[config.mk]
export PLATFORM = ihp-sg13g2
export DESIGN_NAME = arbitro_escritura_registros
export DESIGN_NICKNAME = d
export VERILOG_FILES = /design/src/rtl/regfile_pkg.sv /design/src/rtl/arbitro_escritura_registros.sv
export SDC_FILE = /design/constraint.sdc
export NUM_CORES = 1
export LEC_CHECK = 0
export BUFFER_PORTS_ARGS = -buffer_cell sg13g2_buf_2
export CAP_MARGIN = 20
export CORE_ASPECT_RATIO = 0.8
export CORE_MARGIN = 35
export CORE_UTILIZATION = 46
export DETAILED_ROUTE_END_ITERATION = 12
export GPL_TIMING_DRIVEN = 0
export PLACE_DENSITY = 0.81
export SETUP_SLACK_MARGIN = 0.2
export SLEW_MARGIN = 40
export SYNTH_ARGS = -nofsm -noshare
export SYNTH_HDL_FRONTEND = slang
export SYNTH_SLANG_ARGS = --single-unit
[constraint.sdc]
create_clock -name clk -period 1.4 [get_ports clk]
set_input_delay 0.28 -clock clk [delete_from_list [all_inputs] [get_ports clk]]
set_output_delay 0.28 -clock clk [all_outputs]
set_load 0.02 [all_outputs]
[src/rtl/regfile_pkg.sv]
// regfile_pkg
//   Shared types for the register file, its write arbiter and the hazard logic.
//   REG_ADDR_W / REG_DATA_W : register index and word widths (32 x 32 file)
//   reg_addr_t / reg_word_t : convenience typedefs for index and word
//   arb_state_t             : write-arbiter ownership state
package regfile_pkg;

  localparam int REG_ADDR_W = 5;
  localparam int REG_DATA_W = 32;

  typedef logic [REG_ADDR_W-1:0] reg_addr_t;
  typedef logic [REG_DATA_W-1:0] reg_word_t;

  // ARB : free arbitration between both writers
  // OWN0: writer 0 holds the port for a locked burst
  // OWN1: writer 1 holds the port for a locked burst
  typedef enum logic [1:0] {
    ARB  = 2'd0,
    OWN0 = 2'd1,
    OWN1 = 2'd2
  } arb_state_t;

endpackage

[src/rtl/arbitro_escritura_registros.sv]
// arbitro_escritura_registros
//   Arbitrates the ALU writeback (req0) and the load/multicycle unit (req1)
//   onto the single write port of the register file. Round-robin between the
//   two writers, with an optional burst lock that lets one writer keep the
//   port for up to LOCK_MAX consecutive grants. One registered stage drives
//   the register file write port.
// Ports
//   clk                      rising-edge clock
//   rsta                     asynchronous active-low reset
//   reqN_valid/reg/data/lock writer N request (held stable until ready)
//   reqN_ready               combinational grant, write accepted this cycle
//   RegWrite                 register file write enable (registered)
//   write_reg / write_data   register file write index / data (registered)
//   grant_id                 writer that owns the current output beat
module arbitro_escritura_registros
  import regfile_pkg::*;
#(
  parameter int DATA_W   = REG_DATA_W,
  parameter int ADDR_W   = REG_ADDR_W,
  parameter int LOCK_MAX = 4
) (
  input  logic              clk,
  input  logic              rsta,
  input  logic              req0_valid,
  input  logic [ADDR_W-1:0] req0_reg,
  input  logic [DATA_W-1:0] req0_data,
  input  logic              req0_lock,
  output logic              req0_ready,
  input  logic              req1_valid,
  input  logic [ADDR_W-1:0] req1_reg,
  input  logic [DATA_W-1:0] req1_data,
  input  logic              req1_lock,
  output logic              req1_ready,
  output logic              RegWrite,
  output logic [ADDR_W-1:0] write_reg,
  output logic [DATA_W-1:0] write_data,
  output logic              grant_id
);

  localparam int CNT_W = (LOCK_MAX < 2) ? 1 : $clog2(LOCK_MAX + 1);
  localparam logic [CNT_W-1:0] LOCK_MAX_C = CNT_W'(LOCK_MAX);
  localparam logic [CNT_W-1:0] CNT_ONE    = CNT_W'(1);

  arb_state_t        state_reg, state_next;
  logic              last_reg, last_next;
  logic [CNT_W-1:0]  cnt_reg, cnt_next;
  logic [CNT_W-1:0]  burst_len;

  logic              gnt0, gnt1, gnt_any, gnt_sel, gnt_lock, own_hold;
  logic [ADDR_W-1:0] sel_reg;
  logic [DATA_W-1:0] sel_data;

  logic              regwrite_reg, regwrite_next;
  logic [ADDR_W-1:0] wr_idx_reg, wr_idx_next;
  logic [DATA_W-1:0] wr_data_reg, wr_data_next;
  logic              grant_id_reg, grant_id_next;

  // Grant selection. An owner whose valid has dropped gives up the port in
  // the same cycle, so the fall-through branches serve the other writer.
  // Readies are forced low while reset is asserted.
  always_comb begin
    gnt0     = 1'b0;
    gnt1     = 1'b0;
    own_hold = 1'b0;
    if (rsta) begin
      if (state_reg == OWN0 && req0_valid) begin
        gnt0     = 1'b1;
        own_hold = 1'b1;
      end else if (state_reg == OWN1 && req1_valid) begin
        gnt1     = 1'b1;
        own_hold = 1'b1;
      end else if (req0_valid && req1_valid) begin
        // last_reg names the previous winner; the other one goes now
        gnt0 = last_reg;
        gnt1 = !last_reg;
      end else begin
        gnt0 = req0_valid;
        gnt1 = req1_valid;
      end
    end
  end

  assign req0_ready = gnt0;
  assign req1_ready = gnt1;

  // Next-state: ownership, burst length and round-robin pointer.
  // burst_len counts the grants of the current locked run including this one;
  // once it reaches LOCK_MAX the port is released back to arbitration.
  always_comb begin
    gnt_any    = gnt0 | gnt1;
    gnt_sel    = gnt1;
    gnt_lock   = gnt1 ? req1_lock : req0_lock;
    burst_len  = own_hold ? (cnt_reg + CNT_ONE) : CNT_ONE;
    state_next = ARB;
    cnt_next   = '0;
    last_next  = last_reg;
    if (gnt_any) begin
      last_next = gnt_sel;
      if (gnt_lock && (burst_len < LOCK_MAX_C)) begin
        state_next = gnt_sel ? OWN1 : OWN0;
        cnt_next   = burst_len;
      end
    end
  end

  // Output beat for the next cycle. Writes to x0 complete the handshake but
  // leave the port idle.
  always_comb begin
    sel_reg       = gnt1 ? req1_reg  : req0_reg;
    sel_data      = gnt1 ? req1_data : req0_data;
    regwrite_next = gnt_any && (sel_reg != '0);
    wr_idx_next   = regwrite_next ? sel_reg  : '0;
    wr_data_next  = regwrite_next ? sel_data : '0;
    grant_id_next = gnt_sel;
  end

  always_ff @(posedge clk or negedge rsta) begin
    if (!rsta) begin
      state_reg    <= ARB;
      last_reg     <= 1'b1;
      cnt_reg      <= '0;
      regwrite_reg <= 1'b0;
      wr_idx_reg   <= '0;
      wr_data_reg  <= '0;
      grant_id_reg <= 1'b0;
    end else begin
      state_reg    <= state_next;
      last_reg     <= last_next;
      cnt_reg      <= cnt_next;
      regwrite_reg <= regwrite_next;
      wr_idx_reg   <= wr_idx_next;
      wr_data_reg  <= wr_data_next;
      grant_id_reg <= grant_id_next;
    end
  end

  assign RegWrite   = regwrite_reg;
  assign write_reg  = wr_idx_reg;
  assign write_data = wr_data_reg;
  assign grant_id   = grant_id_reg;

endmodule

[ihp-sg13g2_excerpts/config.mk]
# From ihp-sg13g2/config.mk (excerpt)
# The design's config.mk overrides what is set with ?=.
export DONT_USE_CELLS += \
sg13g2_lgcp_1 \
sg13g2_sighold \
sg13g2_slgcp_1 \
sg13g2_dfrbp_2
export MIN_ROUTING_LAYER    ?= Metal2
export MAX_ROUTING_LAYER    ?= Metal5
[ihp-sg13g2_excerpts/tech.lef]
# From ihp-sg13g2/lef/sg13g2_tech.lef (excerpt)
LAYER Metal2
  TYPE ROUTING ;
  DIRECTION VERTICAL ;
  PITCH 0.48 ;
  WIDTH 0.20 ;
END Metal2
LAYER Metal3
  TYPE ROUTING ;
  DIRECTION HORIZONTAL ;
  PITCH 0.42 ;
  WIDTH 0.20 ;
END Metal3
LAYER Metal4
  TYPE ROUTING ;
  DIRECTION VERTICAL ;
  PITCH 0.48 ;
  WIDTH 0.20 ;
END Metal4
LAYER Metal5
  TYPE ROUTING ;
  DIRECTION HORIZONTAL ;
  PITCH 0.42 ;
  WIDTH 0.20 ;
END Metal5
# From ihp-sg13g2/lef/sg13g2_stdcell.lef (excerpt)
SITE CoreSite
  CLASS CORE ;
  SIZE 0.48 BY 3.78 ;
END CoreSite
[ihp-sg13g2_excerpts/setRC.tcl]
# From ihp-sg13g2/setRC.tcl (excerpt)
# Resistance in kohm and capacitance in pF, per um of wire. Final timing uses extracted values instead.
set_layer_rc -layer Metal2 -resistance 2.53519E-03 -capacitance 1.69121E-04
set_layer_rc -layer Metal3 -resistance 1.54329E-03 -capacitance 1.82832E-04
set_layer_rc -layer Metal4 -resistance 6.31424E-04 -capacitance 1.66454E-04
set_layer_rc -layer Metal5 -resistance 6.84051E-04 -capacitance 8.57431E-05
set_wire_rc -signal -resistance 2.07259E-03 -capacitance 1.73072E-04
set_wire_rc -clock -resistance 2.48603E-03 -capacitance 1.44812E-04
[ihp-sg13g2_excerpts/cells.lib]
/* Parts of the Liberty data used for synthesis and timing (excerpt, values as in the source). It
   holds, for a selection of cell families, the type with the most instances after synthesis (run
   1). It also covers part of the worst setup path after synthesis (run 1). Some of that path's arcs
   have their delay table, with only the index points near the path's slews and loads. Where several
   tables fit an arc's edges, the slowest sets its delay; tables that set no delay on this path are
   left out. Further tables are examples, with their first few index points only. Everything else is
   left out. */
/* ihp-sg13g2/lib/sg13g2_stdcell_typ_1p20V_25C.lib */
library (sg13g2_stdcell_typ_1p20V_25C) {
  delay_model : table_lookup;
  capacitive_load_unit (1,pf);
  leakage_power_unit : "1pW";
  time_unit : "1ns";
  voltage_unit : "1V";
  nom_temperature : 25;
  nom_voltage : 1.2;
  operating_conditions (sg13g2_stdcell_typ_1p20V_25C) {
    process : 1;
    temperature : 25;
    voltage : 1.2;
  }
  lu_table_template (TIMING_DELAY_7x7ds1) {
    variable_1 : input_net_transition;
    variable_2 : total_output_net_capacitance;
  }
  power_lut_template (passive_POWER_7x1ds1) {
    variable_1 : input_transition_time;
  }
  cell (sg13g2_a21oi_2) {
    area : 14.5152;
    cell_leakage_power : 228.946;
    pin (Y) {
      direction : "output";
      function : "!((A1*A2)+B1)";
      max_capacitance : 0.6;
    }
    pin (A1) {
      direction : "input";
      capacitance : 0.00581304;
    }
    pin (A2) {
      direction : "input";
      capacitance : 0.00608028;
    }
    pin (B1) {
      direction : "input";
      capacitance : 0.00564011;
    }
  }
  cell (sg13g2_a221oi_1) {
    area : 14.5152;
    pin (Y) {
      direction : "output";
      function : "!((A1*A2)+(B1*B2)+C1)";
      max_capacitance : 0.3;
      timing () {
        related_pin : "B2";
        timing_sense : negative_unate;
        timing_type : combinational;
        when : "(A1 * !A2 * B1 * !C1)";
        cell_rise (TIMING_DELAY_7x7ds1) {
          index_1 ("0.0186, 0.0966, 0.174");
          index_2 ("0.001, 0.0234, 0.039");
          values ( \
            "0.107336, 0.3069, 0.444153", \
            "0.136267, 0.33759, 0.475176", \
            "0.157489, 0.364341, 0.502094" \
          );
        }
      }
    }
    pin (A1) {
      direction : "input";
      capacitance : 0.00296655;
    }
    pin (A2) {
      direction : "input";
      capacitance : 0.00300247;
    }
    pin (B1) {
      direction : "input";
      capacitance : 0.00292453;
    }
    pin (B2) {
      direction : "input";
      capacitance : 0.00302059;
    }
    pin (C1) {
      direction : "input";
      capacitance : 0.0028559;
    }
  }
  cell (sg13g2_and2_1) {
    area : 9.072;
    cell_leakage_power : 137.61;
    pin (X) {
      direction : "output";
      function : "(A*B)";
      max_capacitance : 0.3;
    }
    pin (A) {
      direction : "input";
      capacitance : 0.00254256;
    }
    pin (B) {
      direction : "input";
      capacitance : 0.00253612;
    }
  }
  cell (sg13g2_buf_1) {
    area : 7.2576;
    cell_leakage_power : 110.317;
    pin (X) {
      direction : "output";
      function : "A";
      max_capacitance : 0.3;
    }
    pin (A) {
      direction : "input";
      capacitance : 0.00226339;
    }
  }
  cell (sg13g2_buf_4) {
    area : 14.5152;
    pin (X) {
      direction : "output";
      function : "A";
      max_capacitance : 1.2;
      timing () {
        related_pin : "A";
        timing_sense : positive_unate;
        timing_type : combinational;
        cell_fall (TIMING_DELAY_7x7ds1) {
          index_1 ("0.0186, 0.0966");
          index_2 ("0.001, 0.0936, 0.156");
          values ( \
            "0.0624446, 0.126646, 0.162059", \
            "0.0998451, 0.165055, 0.200625" \
          );
        }
      }
    }
    pin (A) {
      direction : "input";
      capacitance : 0.00370215;
    }
  }
  cell (sg13g2_dfrbpq_1) {
    area : 48.9888;
    cell_leakage_power : 510.516;
    pin (Q) {
      direction : "output";
      function : "IQ";
      max_capacitance : 0.3;
    }
    pin (CLK) {
      direction : "input";
      capacitance : 0.00276968;
      internal_power () {
        rise_power (passive_POWER_7x1ds1) {
          index_1 ("0.0186, 0.0966, 0.174");
          values ( \
            "0.0110468, 0.0106605, 0.0106869" \
          );
        }
      }
    }
    pin (D) {
      direction : "input";
      capacitance : 0.00141962;
    }
    pin (RESET_B) {
      direction : "input";
      capacitance : 0.00508666;
    }
    ff (IQ,IQN) {
      clear : "RESET_B'";
      clocked_on : "CLK";
      next_state : "D";
    }
  }
  cell (sg13g2_inv_8) {
    area : 18.144;
    pin (Y) {
      direction : "output";
      function : "!(A)";
      max_capacitance : 2.4;
      timing () {
        related_pin : "A";
        timing_sense : negative_unate;
        timing_type : combinational;
        cell_rise (TIMING_DELAY_7x7ds1) {
          index_1 ("0.0186, 0.0966, 0.174");
          index_2 ("0.001, 0.1872");
          values ( \
            "0.0163317, 0.0846279", \
            "0.0300496, 0.127015", \
            "0.0366033, 0.160663" \
          );
        }
      }
    }
    pin (A) {
      direction : "input";
      capacitance : 0.0224507;
    }
  }
  cell (sg13g2_nand2_1) {
    area : 7.2576;
    cell_leakage_power : 81.2456;
    pin (Y) {
      direction : "output";
      function : "!(A*B)";
      max_capacitance : 0.3;
    }
    pin (A) {
      direction : "input";
      capacitance : 0.00288593;
    }
    pin (B) {
      direction : "input";
      capacitance : 0.00297812;
    }
  }
  cell (sg13g2_nand4_1) {
    area : 10.8864;
    pin (Y) {
      direction : "output";
      function : "!(A*B*C*D)";
      max_capacitance : 0.3;
      timing () {
        related_pin : "D";
        timing_sense : negative_unate;
        timing_type : combinational;
        cell_fall (TIMING_DELAY_7x7ds1) {
          index_1 ("0.0186, 0.0966, 0.174");
          index_2 ("0.001, 0.0234, 0.039");
          values ( \
            "0.0829563, 0.26089, 0.383439", \
            "0.108794, 0.289985, 0.412895", \
            "0.1265, 0.313436, 0.436884" \
          );
        }
      }
    }
    pin (A) {
      direction : "input";
      capacitance : 0.00287103;
    }
    pin (B) {
      direction : "input";
      capacitance : 0.00301034;
    }
    pin (C) {
      direction : "input";
      capacitance : 0.00302907;
    }
    pin (D) {
      direction : "input";
      capacitance : 0.00299934;
    }
  }
}
---- After elaboration in Yosys (flattened, before gate mapping) ----
Index checks and enable logic that the tools add are counted.
W data, S select, Z words.
cells by class
  shift operators ......................... 0
  order comparisons ....................... 1
  eq/ne operators ......................... 2
  $add $sub $neg .......................... 1
  muxes and demuxes ....................... 22
  divide/modulo/power cells ............... 0
  $mul .................................... 0
  reductions and logical operators ........ 7
  bitwise logic cells ..................... 1
operators with widths
  kind                   count
  $mux W32               2
  $mux W1                12
  $mux W5                2
  $mux W3                3
  $mux W2                3
  $logic_and A1 B1 Y1    5
  $reduce_bool A5 Y1     1
  $add A3 B1 Y3 const B  1
  $lt A3 B3 Y1 const B   1
  $eq A2 B1 Y1 const B   1
  $eq A2 B2 Y1 const B   1
  $logic_not A1 Y1       1
  $or A1 B1 Y1           1
storage, ports and cells
  latch bits .............................. 0
  memories kept ........................... 0
  ROM bits ................................ 0
  logic and storage cells ................. 41
  output and inout port bits .............. 41
  input bits .............................. 80
  memory bits (writable) .................. 0
  register bits after elaboration ......... 45

---- Depth between registers and ports, before layout ----
Gate-level depths: netlist (run 1).
  depth in word-level cells ............... 10
  depth in mapped cells ................... 10
  mapped depth without buffers ............ 7

---- Least setup slack after synthesis (run 1) ----
OpenSTA, ideal clock, no wires.
  path kind ............................... input-to-reg
  start point ............................. input req0_valid
  end point ............................... register wr_data_reg[22], in the netlist write_data[22]
  path buffers ............................ 3
  cell stages on the path ................. 10
  arrival time ............................ 1112 ps
  slack ................................... 165 ps
  path through ............................ nor2b_2 -> nand2_1 -> nand4_1 -> buf_4 -> inv_8 -> a21oi_2 -> a221oi_1 -> buf_4 -> buf_16 -> a21oi_2
on the way
  word-level cells in the longest chain between the ends .. 9
  elaborated cells on any way between the ends .. 16
  classes of those cells .................. mux (11); bitwise (1); reduce/logical (4)
ends and longest elaborated chain
  what                  line                                text
  from (decl)           arbitro_escritura_registros.sv:24   input logic req0_valid,
  $logic_and A1 B1 Y1   arbitro_escritura_registros.sv:72   end else if (req0_valid && req1_valid) begin
  $mux W1               arbitro_escritura_registros.sv:72
  $mux W1               arbitro_escritura_registros.sv:69   end else if (state_reg == OWN1 && req1_valid) begin
  $mux W1               arbitro_escritura_registros.sv:66   if (state_reg == OWN0 && req0_valid) begin
  $mux W1               arbitro_escritura_registros.sv:65   if (rsta) begin
  $mux W5               arbitro_escritura_registros.sv:109  sel_reg = gnt1 ? req1_reg : req0_reg;
  $reduce_bool A5 Y1    arbitro_escritura_registros.sv:111  regwrite_next = gnt_any && (sel_reg != '0);
  $logic_and A1 B1 Y1   arbitro_escritura_registros.sv:111
  $mux W32 *            arbitro_escritura_registros.sv:113  wr_data_next = regwrite_next ? sel_data : '0;
  via wr_data_next[22]  arbitro_escritura_registros.sv:55   logic [DATA_W-1:0] wr_data_reg, wr_data_next;
  to (signal assigned)  arbitro_escritura_registros.sv:132  wr_data_reg <= wr_data_next;
  to (decl)             arbitro_escritura_registros.sv:55
The timed path passes the listed nets; every way through them passes the cells marked *.
A chain may end at the register's enable or synchronous reset.

---- Final worst setup path (run 1) ----
  start point ............................. input rsta
  end point ............................... register wr_data_reg[30], in the netlist write_data[30]
on the way
  word-level cells in the longest chain between the ends .. 5
  elaborated cells on any way between the ends .. 8
  classes of those cells .................. mux (5); bitwise (1); reduce/logical (2)
ends and longest elaborated chain
  what                  line                                text
  from (decl)           arbitro_escritura_registros.sv:23   input logic rsta,
  $mux W1               arbitro_escritura_registros.sv:65
  $mux W5               arbitro_escritura_registros.sv:109
  $reduce_bool A5 Y1    arbitro_escritura_registros.sv:111
  $logic_and A1 B1 Y1   arbitro_escritura_registros.sv:111
  $mux W32 *            arbitro_escritura_registros.sv:113
  via wr_data_next[30]  arbitro_escritura_registros.sv:55
Marked as above.

---- Use of the excerpt's cells after synthesis (run 1) ----
instances and area
  cell              count  total area (sq um)
  nand2_1           75     544.3
  dfrbpq_1          44     2155.5
  a21oi_2           30     435.5
  buf_1             7      50.8
  and2_1            4      36.3
  buf_4             3      43.5
  inv_8             1      18.1
  a221oi_1          1      14.5
  nand4_1           1      10.9
  other types (15)  33     428.2
  all cells         199    3737.7

---- Slew, load and delay along the worst setup path after synthesis (run 1) ----
OpenSTA, ideal clock, no wires.
launch
  path kind ............................... input-to-reg
  input arrival ........................... 0.2800 ns
arcs
  cell      pins    edge in and out  input transition (ns)  fanout  load (pF)  arc delay (ns)
  nor2b_2   B_N->Y  fall->fall       0.0000                 1       0.0029     0.0637
  nand2_1   B->Y    fall->rise       0.0221                 1       0.0031     0.0337
  nand4_1   D->Y    rise->fall       0.0267                 1       0.0036     0.1059
  buf_4     A->X    fall->fall       0.0792                 10      0.0459     0.1230
  inv_8     A->Y    fall->rise       0.0504                 6       0.0198     0.0300
  a21oi_2   A1->Y   rise->fall       0.0235                 1       0.0030     0.0420
  a221oi_1  B2->Y   fall->rise       0.0460                 1       0.0039     0.1430
  buf_4     A->X    rise->rise       0.1190                 6       0.0608     0.1712
  buf_16    A->X    rise->rise       0.0782                 10      0.0578     0.0961
  a21oi_2   B1->Y   rise->fall       0.0308                 1       0.0014     0.0236
at the end point
  arrival time ............................ 1.1124 ns
  required time ........................... 1.2777 ns
  slack ................................... 0.1654 ns

==> results of run 1 <==
## cell usage after synthesis
| cell type | instances |
|---|---|
| nand3b_1 | 3 |
| inv_2 | 1 |
| nand4_1 | 1 |
| buf_1 | 7 |
| buf_16 | 3 |
| nor2b_1 | 1 |
| nor3_1 | 2 |
| and2_1 | 4 |
| buf_4 | 3 |
| nor4_1 | 2 |
| inv_1 | 2 |
| nand2b_1 | 3 |
| and4_1 | 1 |
| a21oi_1 | 9 |
| a221oi_1 | 1 |
| nor2b_2 | 1 |
| inv_8 | 1 |
| nor2_1 | 2 |
| a21oi_2 | 30 |
| xor2_1 | 1 |
| o21ai_1 | 1 |
| nand2_1 | 75 |
| a21o_1 | 1 |
| dfrbpq_1 | 44 |
## how the worst max path moves through the flow
stage | from | endpoint | depth (start not counted) | slack (ns)
floorplan | req0_valid | write_data[22]$_DFF_PN0_ | 10 | 0.18
global placement | rsta | req1_ready | 7 | -0.58
detailed placement | rsta | write_data[30]$_DFF_PN0_ | 14 | -0.88
CTS | state_reg[0]$_DFF_PN0_ | req1_ready | 10 | -0.01
global route | state_reg[0]$_DFF_PN0_ | write_data[5]$_DFF_PN0_ | 13 | -0.06
finish | rsta | write_data[30]$_DFF_PN0_ | 15 | -0.03
## report_power, final
part / switching [uW] / total, uW / internal, uW
sequential: 18.8 / 1840 / 1820
combinational: 282 / 621 / 339
clock: 277 / 521 / 245
total: 578 / 2980 / 2400
## metrics by stage
step | instances | setup TNS [ns]
2_1_floorplan | 199 | 0
3_3_place_gp | 319 | -17.27
3_5_place_dp | 339 | -29.67
4_1_cts | 367 | -0.01149
5_1_grt | 376 | -1.481
6_report | 376 | -0.6968
## per-layer routing
metal   up-vias  wire length, um  global-route usage [%]
Metal2      815             5877                   13.67
Metal3       32             5864                   11.08
Metal4        0              125                       0
Metal5        -                0                       0
Metal1     1039                -                       -
## logic make-up (layout without fill, tap and decap cells)
group                  after synthesis  in the layout  synth area share (%)
AND/OR/NAND/NOR                     95             95                 20.00
flip-flops                          44             44                 57.67
AO/OA/AOI/OAI                       42             42                 14.81
buffers and inverters               17            194                 7.136
XOR/XNOR                             1              1                0.3883
## layout make-up
cell class                      instances  area, um^2
Clock inverter                          4       21.77
Fill cell                             311        1695
Buffer                                 13       301.2
Clock buffer                            9       130.6
Sequential cell                        44        2159
Timing Repair Buffer                  164        1887
Multi-Input combinational cell        138        1350
Inverter                                4       39.92
## worst min-delay path: cells and delay by family
family	cells	cell delay [ns]
buffers and inverters	1	0.06
AND/OR/NAND/NOR	2	0.06
## timing repair
item | 4_1_cts | 5_1_grt
setup endpoints to repair | 45 | 38
pin swaps | 3 | 6
resized for setup | 53 | 11
setup buffers | 15 | 9
==> summary.md, run 1 <==
| Metric | Value |
|---|---|
| Leading post-synthesis cells by cell area | dfrbpq_1 (58%), nand2_1 (15%), a21oi_2 (12%), buf_16 (3.6%), a21oi_1 (2.2%) |
| Slowest stage delay, CP | 0.18 ns |
| Post-synth cell types | 24 |
| Clk root buf | buf_4 |
| Core Box Area | 7584 um^2 |
| I/O pins | 121 |
| Fraction of layout cells with a size suffix above 1 | 53.72% |
| Die Area | 25,720 um^2 |
| Num CTS Buffers | 9 |
| Reg2reg start | state_reg[0]$_DFF_PN0_ |
| Die H | 150.6 um |
| First-pass GRT wire length | 16.25 mm |
| Horiz. Die Dim | 170.8 um |
| Pleak | 0.1661 uW |
| Post-synthesis net count | 279 |
| Clock Path Buffers | 2 |
| Vias in the first global route | 2,046 |
| CP Max Fanout | 8 |
| Fin. max-slew vios | 0 |
| Well Taps | 0 |
| Area after DPL | 4971 um^2 |
| Hold Crit Class | in -> reg |
| Max VDD drop | 0.007155 V |
| Design Area, Final | 5890 um^2 |
| Tcrit/Tclk final | 102.3% |
| Reg2reg setup slack | -0.01 ns |
| Grt total ovfl | 0 |
| RSZ-0062 raised after global routing | yes |
| Largest net degree at the start of global routing | 9 |
| Post-layout nets | 454 |
| Worst Setup End Kind | flop |
| Final Core Density | 77.66% |
| Crit-path cells | buf_2 -> buf_8 -> buf_8 -> buf_8 -> nand4_1 -> buf_4 -> buf_16 -> inv_8 -> buf_1 -> a21oi_2 -> a221oi_1 -> buf_4 -> buf_16 -> buf_16 -> a21oi_2 |
| Vias/cell | 5.016 |
| Final GP Congestion | 0.5940 |
| CP Buf/Inv Count | 11 |
| Starting density of the core | 49.28% |
| Critical path arrival | 1.55 ns |
| Worst hold stages | 3 |
| Syn-to-layout area delta | 57.57% |
| Hold_sp | req1_lock |
| Cell family with most CP delay | buffers and inverters |
| Failing checks | negative setup slack |
| Drt initial violations | 116 |
| Post-DRT Antenna Nets | 0 |
| Max FFs per register | 32 |
| Hpwl dp | 9.541 mm |
| Max cap viols | 0 |
| Crit path kind | in -> reg |
| Most frequent cells in the layout | buf_2 (125), nand2_1 (74), dfrbpq_1 (42), a21oi_2 (33), buf_1 (27) |
| Wire per inst | 31.56 um |
| Setup Skew | 0.005311 ns |
| Outcome | finished with violations |
| Router iterations before antenna repair | 4 |
| Final wirelength | 11.87 mm |
| DR vias | 1,886 |
| FF+latch count, synth | 44 |
| Share of the synthesized area in the top cell type | 57.67% |
| Final setup vio count | 33 |
| Hold Fails Final Rpt | 0 |
| Final Power | 2983 uW |
| CTS tree | built |
| Max Clock Freq | 0.6980 GHz |
| Req. time, crit path | 1.51 ns |
| Hold Buf Count CTS | 0 |
| WHS Endpoint | state_reg[1]$_DFF_PN0_ |
| Cells after Synth | 199 |
| # rows | 20 |
| Minimum clock period | 1.433 ns |
| YS warnings | 1 |
| Hold WS | 0.1908 ns |
| DRC errors left | 0 |
| Final setup margin | -0.03260 ns |
| CTS Sinks | 44 |
| Setup crit start kind | input port |
| H-tree levels | 3 |
| Max-fanout violation count | 0 |
| Clock transition at the registers of the reported paths | 0.05 ns |
| Most common cell after layout, fill and taps aside | buf_2 |
| GRT Overall Usage | 6.123% |
| Critical-path top delay cell | buf_4 |
| Sequential area share after synthesis | 57.67% |
| Initial antenna violation count | 0 |
| R2R cell count | 13 |
| Yosys top cell by area | dfrbpq_1 |
| Mapped cell area | 3738 um^2 |
| Worst R2R End | write_data[30]$_DFF_PN0_ |
| Port Buffers | 120 |
| Worst slew pin tran | 0.2406 ns |
| Later-pin clock latency in the skew report | 0.23 ns |
| Max_slew headroom | 90.40% |
| Dpl ws | -0.8806 ns |
| Mean post-synth cell area | 18.78 um^2 |
| Pwr dens | 506.5 nW/um^2 |
| Number of diodes | 0 |
(Power assumes the default switching activity.)
==> run 2: changes to the inputs <==
--- a/config.mk
+++ b/config.mk
@@ -12,7 +12,7 @@
 export CORE_UTILIZATION = 46
 export DETAILED_ROUTE_END_ITERATION = 12
 export GPL_TIMING_DRIVEN = 0
-export PLACE_DENSITY = 0.81
+export PLACE_DENSITY = 0.84
 export SETUP_SLACK_MARGIN = 0.2
 export SLEW_MARGIN = 40
 export SYNTH_ARGS = -nofsm -noshare
==> summary.md, run 2 (synthesis gave the netlist of run 1 again) <==
| Metric | Value |
|---|---|
| Setup crit start kind | input port |
| Setup Skew | 0.008766 ns |
| Max_slew headroom | 90.67% |
| Worst slew pin tran | 0.2340 ns |
| Starting density of the core | 49.28% |
| CTS Sinks | 44 |
| RSZ-0062 raised after global routing | yes |
| Max cap viols | 0 |
| Metal4 Use GR | 0% |
| Slowest stage delay, CP | 0.12 ns |
| Well Taps | 0 |
| Most common cell after layout, fill and taps aside | buf_2 |
| Final setup vio count | 1 |
| Worst Setup End Kind | output pin |
| Most common cell on crit path | buf_16 |
| Fin. max-slew vios | 0 |
| Post-DRT Antenna Nets | 0 |
| Syn-to-layout area delta | 55.73% |
| First-pass GRT wire length | 15.69 mm |
| Clock Path Buffers | 2 |
| Critical path arrival | 1.13 ns |
| Pleak | 0.1724 uW |
| Core Box Area | 7584 um^2 |
| Max VDD drop | 0.004844 V |
| CP Max Fanout | 8 |
| Setup tns final | -0.01233 ns |
| Hold_sp | req1_data[0] |
| Failing checks | negative setup slack |
| # rows | 20 |
| Hold Crit Class | in -> reg |
| Crit path kind | in -> out |
| Final setup margin | -0.01233 ns |
| Vias/cell | 5.005 |
| Wire per inst | 31.66 um |
| I/O pins | 121 |
| Number of diodes | 0 |
| Largest net degree at the start of global routing | 9 |
| Die Area | 25,720 um^2 |
| Max Clock Freq | 0.7081 GHz |
| Initial antenna violation count | 0 |
| Most frequent cells in the layout | buf_2 (123), nand2_1 (74), dfrbpq_1 (42), a21oi_2 (33), buf_1 (22) |
| Horiz. Die Dim | 170.8 um |
| Final wirelength | 11.68 mm |
| Pwr dens | 510.6 nW/um^2 |
| Die H | 150.6 um |
| Fraction of layout cells with a size suffix above 1 | 53.93% |
| GRT Overall Usage | 5.934% |
| Clock transition at the registers of the reported paths | 0.05 ns |
| Reg2reg start | state_reg[1]$_DFF_PN0_ |
| Vias in the first global route | 1,950 |
| Post-route insts no fill | 369 |
| Max FFs per register | 32 |
| Metal3 Use GR | 10.50% |
| Later-pin clock latency in the skew report | 0.24 ns |
| Hold Fails Final Rpt | 0 |
| Final Power | 2972 uW |
| Clk root buf | buf_4 |
| Outcome | finished with violations |
| H-tree levels | 3 |
| Grt total ovfl | 0 |
| Design Area, Final | 5821 um^2 |
| Dpl ws | -0.8916 ns |
| Critical-path top delay cell | buf_4 |
| CTS tree | built |
| Metal2 track demand over resource | 13.55% |
| Router iterations before antenna repair | 4 |
| Port Buffers | 120 |
| Num CTS Buffers | 9 |
| Final GP Congestion | 0.5952 |
| Drt initial violations | 69 |
| Crit-path cells | buf_8 -> buf_8 -> buf_8 -> buf_16 -> nand4_1 -> buf_4 -> buf_16 -> inv_8 -> buf_16 -> buf_16 -> buf_16 -> buf_16 |
| Tcrit/Tclk final | 100.9% |
| Req. time, crit path | 1.12 ns |
| DR vias | 1,847 |
| DRC errors left | 0 |
| Hpwl dp | 9.577 mm |
| Area after DPL | 4971 um^2 |
| Post-placement cell count | 339 |
| CP startpoint | rsta |
| Max-fanout violation count | 0 |
| Number of fill cells | 303 |
| Post-layout nets | 447 |
| GRT Max-Usage Layer | Metal2 |
| Minimum clock period | 1.412 ns |
==> run 2: area by class of cell <==
class	count	area (um^2)	area share [%]
inverter	4	39.92	0.6858
timing repair buffer	157	1820	31.27
multi-input combinational	138	1348	23.16
clock buffer	9	130.6	2.244
buffer	13	301.2	5.175
sequential	44	2159	37.09
clock inverter	4	21.77	0.3741
==> run 2: critical path, delay by kind of cell <==
kind	cells	cell delay [ns]
and+or+nand+nor	1	0.11
buffers and inverters	11	0.72
==> run 2: worst paths after layout <==
kind / endpoint / slack [ns] / depth (start not counted)
setup / recovery: req1_ready / -0.01 / 12
hold / removal: write_data[0]$_DFF_PN0_ / 0.21 / 3
setup reg to reg: write_data[6]$_DFF_PN0_ / 0.02 / 12
hold reg to reg: last_reg$_DFFE_PN1P_ / 0.34 / 1
max in group asynchronous: write_data[22]$_DFF_PN0_ / 0.52 / 4
min in group asynchronous: cnt_reg[0]$_DFF_PN0_ / 0.33 / 3
==> run 2: timing repair <==
item	CTS	global route
gates resized for setup	58	7
pin swaps	4	3
setup buffers	13	4
setup endpoints to repair	45	37
hold buffers	0	0
hold endpoints to repair	0	0
==> run 2: power by group <==
part           total (uW)  switching, uW  internal (uW)
Clock                 528            283            245
Sequential           1840           19.0           1820
Combinational         604            279            325
==> run 2: per-layer routing <==
layer / vias to the layer above / routed length, um / part of all wire [%]
Metal1: 1027 / - / -
Metal2: 803 / 5941 / 51
Metal3: 17 / 5634 / 48
Metal4: 0 / 107 / 0.92
Metal5: - / 0 / 0
==> run 2: per-stage QoR <==
stage          hold slack (ns)  util, %
6_report                0.2059    76.75
5_1_grt                 0.1843    76.75
4_1_cts                 0.2018    75.86
3_5_place_dp            0.3314    65.55
3_3_place_gp            0.3210    63.64
2_1_floorplan           0.3102        -
==> run 3: changes to the inputs <==
--- a/config.mk
+++ b/config.mk
@@ -14,6 +14,7 @@
 export GPL_TIMING_DRIVEN = 0
 export PLACE_DENSITY = 0.84
 export SETUP_SLACK_MARGIN = 0.2
+export SKIP_CTS_REPAIR_TIMING = 1
 export SLEW_MARGIN = 40
 export SYNTH_ARGS = -nofsm -noshare
 export SYNTH_HDL_FRONTEND = slang
==> summary.md, run 3 (synthesis gave the netlist of run 1 again) <==
| Metric | Value |
|---|---|
| Core Box Area | 7584 um^2 |
| Number of fill cells | 320 |
| Comb power frac | 20.1% |
| Req. time, crit path | 1.12 ns |
| GRT Overall Usage | 5.757% |
| Die H | 150.6 um |
| Switching power | 572.0 uW |
| Design Area, Final | 5732 um^2 |
| Final GP Congestion | 0.5952 |
| Wire per inst | 31.18 um |
| DRC errors left | 0 |
| Later-pin clock latency in the skew report | 0.24 ns |
| I/O pins | 121 |
| Metal2 WL | 5.828 mm |
| Final setup vio count | 20 |
| Well Taps | 0 |
| Minimum clock period | 1.452 ns |
| CP Max Fanout | 8 |
| Flop pwr share | 62.2% |
| Worst Setup End Kind | output pin |
| DR vias | 1,820 |
| Post-layout nets | 443 |
| Initial antenna violation count | 0 |
| Post-placement cell count | 339 |
| Die Area | 25,720 um^2 |
| Clk root buf | buf_4 |
| Most frequent cells in the layout | buf_2 (121), nand2_1 (74), dfrbpq_1 (43), a21oi_2 (33), buf_1 (21) |
| Critical path arrival | 1.17 ns |
| Num CTS Buffers | 9 |
| CTS tree | built |
| Router iterations before antenna repair | 4 |
| Worst slew pin tran | 0.2279 ns |
| Pleak | 0.1737 uW |
| Max VDD drop | 0.003794 V |
| Final setup margin | -0.05155 ns |
| Part of the power in the clock network | 17.7% |
| Fraction of layout cells with a size suffix above 1 | 52.88% |
| Hpwl dp | 9.577 mm |
| Reg2reg start | state_reg[1]$_DFF_PN0_ |
| R2R cell count | 11 |
| Fin. max-slew vios | 0 |
| Post-DRT Antenna Nets | 0 |
| Max FFs per register | 32 |
| Setup Skew | 0.009466 ns |
| Setup crit start kind | input port |
| RSZ-0062 raised after global routing | yes |
| Clock Path Buffers | 2 |
| Multi-input logic area | 1337 um^2 |
| Drt initial violations | 93 |
| CP startpoint | rsta |
| Hold Fails Final Rpt | 0 |
| Vias/cell | 4.986 |
| Syn-to-layout area delta | 53.35% |
| Vias in the first global route | 1,859 |
| # rows | 20 |
| Worst R2R End | write_data[6]$_DFF_PN0_ |
| Final wirelength | 11.38 mm |
| Outcome | finished with violations |
| Starting density of the core | 49.28% |
| Clock transition at the registers of the reported paths | 0.05 ns |
| Max_slew headroom | 90.91% |
| Failing checks | negative setup slack |
| Most common cell after layout, fill and taps aside | buf_2 |
| Port Buffers | 120 |
| Hold Crit Class | in -> reg |
| Post-route insts no fill | 365 |
| First-pass GRT wire length | 15.09 mm |
| Area after DPL | 4971 um^2 |
| Reg2reg setup slack | 0.01 ns |
| Crit path kind | in -> out |
| Seq. cell area | 2157 um^2 |
| Max cap viols | 0 |
| Pwr dens | 516.2 nW/um^2 |
| Max Clock Freq | 0.6889 GHz |
| H-tree levels | 3 |
| Wire length on Metal4 | 98 um |
| CTS Sinks | 44 |
| Max-fanout violation count | 0 |
| Metal3 Routed Length | 5.451 mm |
| Final Power | 2959 uW |
| Tcrit/Tclk final | 103.7% |
| Number of diodes | 0 |
| WHS Endpoint | write_data[0]$_DFF_PN0_ |
| Worst hold stages | 3 |
| Hold_sp | req1_data[0] |
| Largest net degree at the start of global routing | 9 |
| Net Sw Frac | 19.33% |
| Cell Int Power | 2387 uW |
| Final Core Density | 75.57% |
| Grt total ovfl | 0 |
| Horiz. Die Dim | 170.8 um |
[run 3: changes by cell type in the layout (fill, tap and decap cells not counted), sizes merged]
cell | previous run | this run
buf | 179 | 175
[run 3: cell type report]
cell class,instances,share of cell area (%)
Buffer,13,5.223
Clock inverter,4,0.3799
Multi-Input combinational cell,138,23.33
Clock buffer,9,2.279
Inverter,4,0.8230
Timing Repair Buffer,153,30.33
Sequential cell,44,37.64
[run 3: worst max-delay path by stage]
stage	end	slack, ns	cells past startpoint
6_report	req1_ready	-0.05	12
5_1_grt	req1_ready	-0.12	10
4_1_cts	req1_ready	-0.81	12
3_5_place_dp	write_data[11]$_DFF_PN0_	-0.89	14
3_3_place_gp	req1_ready	-0.57	7
2_1_floorplan	write_data[22]$_DFF_PN0_	0.18	10
[run 3: metrics by stage]
step | hold slack [ns] | setup WS, ns | TNS [ns]
after CTS | 0.2040 | -0.8111 | -21.30
after floorplan | 0.3102 | 0.1766 | 0
after detailed placement | 0.3314 | -0.8916 | -31.56
final | 0.2112 | -0.05155 | -0.1542
after global routing | 0.1829 | -0.1224 | -1.942
after global placement | 0.3210 | -0.5722 | -17.53
[run 3: power by group through the flow]
stage | sequential (uW) | combinational [uW] | clock (uW)
6_report | 1840 | 596 | 523
5_1_grt | 1840 | 634 | 589
4_1_cts | 1840 | 465 | 535
3_5_place_dp | 1860 | 464 | 0
3_3_place_gp | 1860 | 437 | 0
2_1_floorplan | 1920 | 174 | 0
[run 3: critical path, stage by stage]
cell and delay (ns):
buf_2 0.07, buf_8 0.08, buf_8 0.07, buf_8 0.08, nand4_1 0.10, buf_4 0.11
buf_16 0.08, inv_8 0.03, buf_16 0.06, buf_16 0.07, buf_16 0.06, buf_16 0.06
[run 3: routing by layer]
metal / track usage [%] / part of all wire [%]
Metal2: 13.18 / 51
Metal3: 10.16 / 48
Metal4: 0 / 0.86
Metal5: 0 / 0
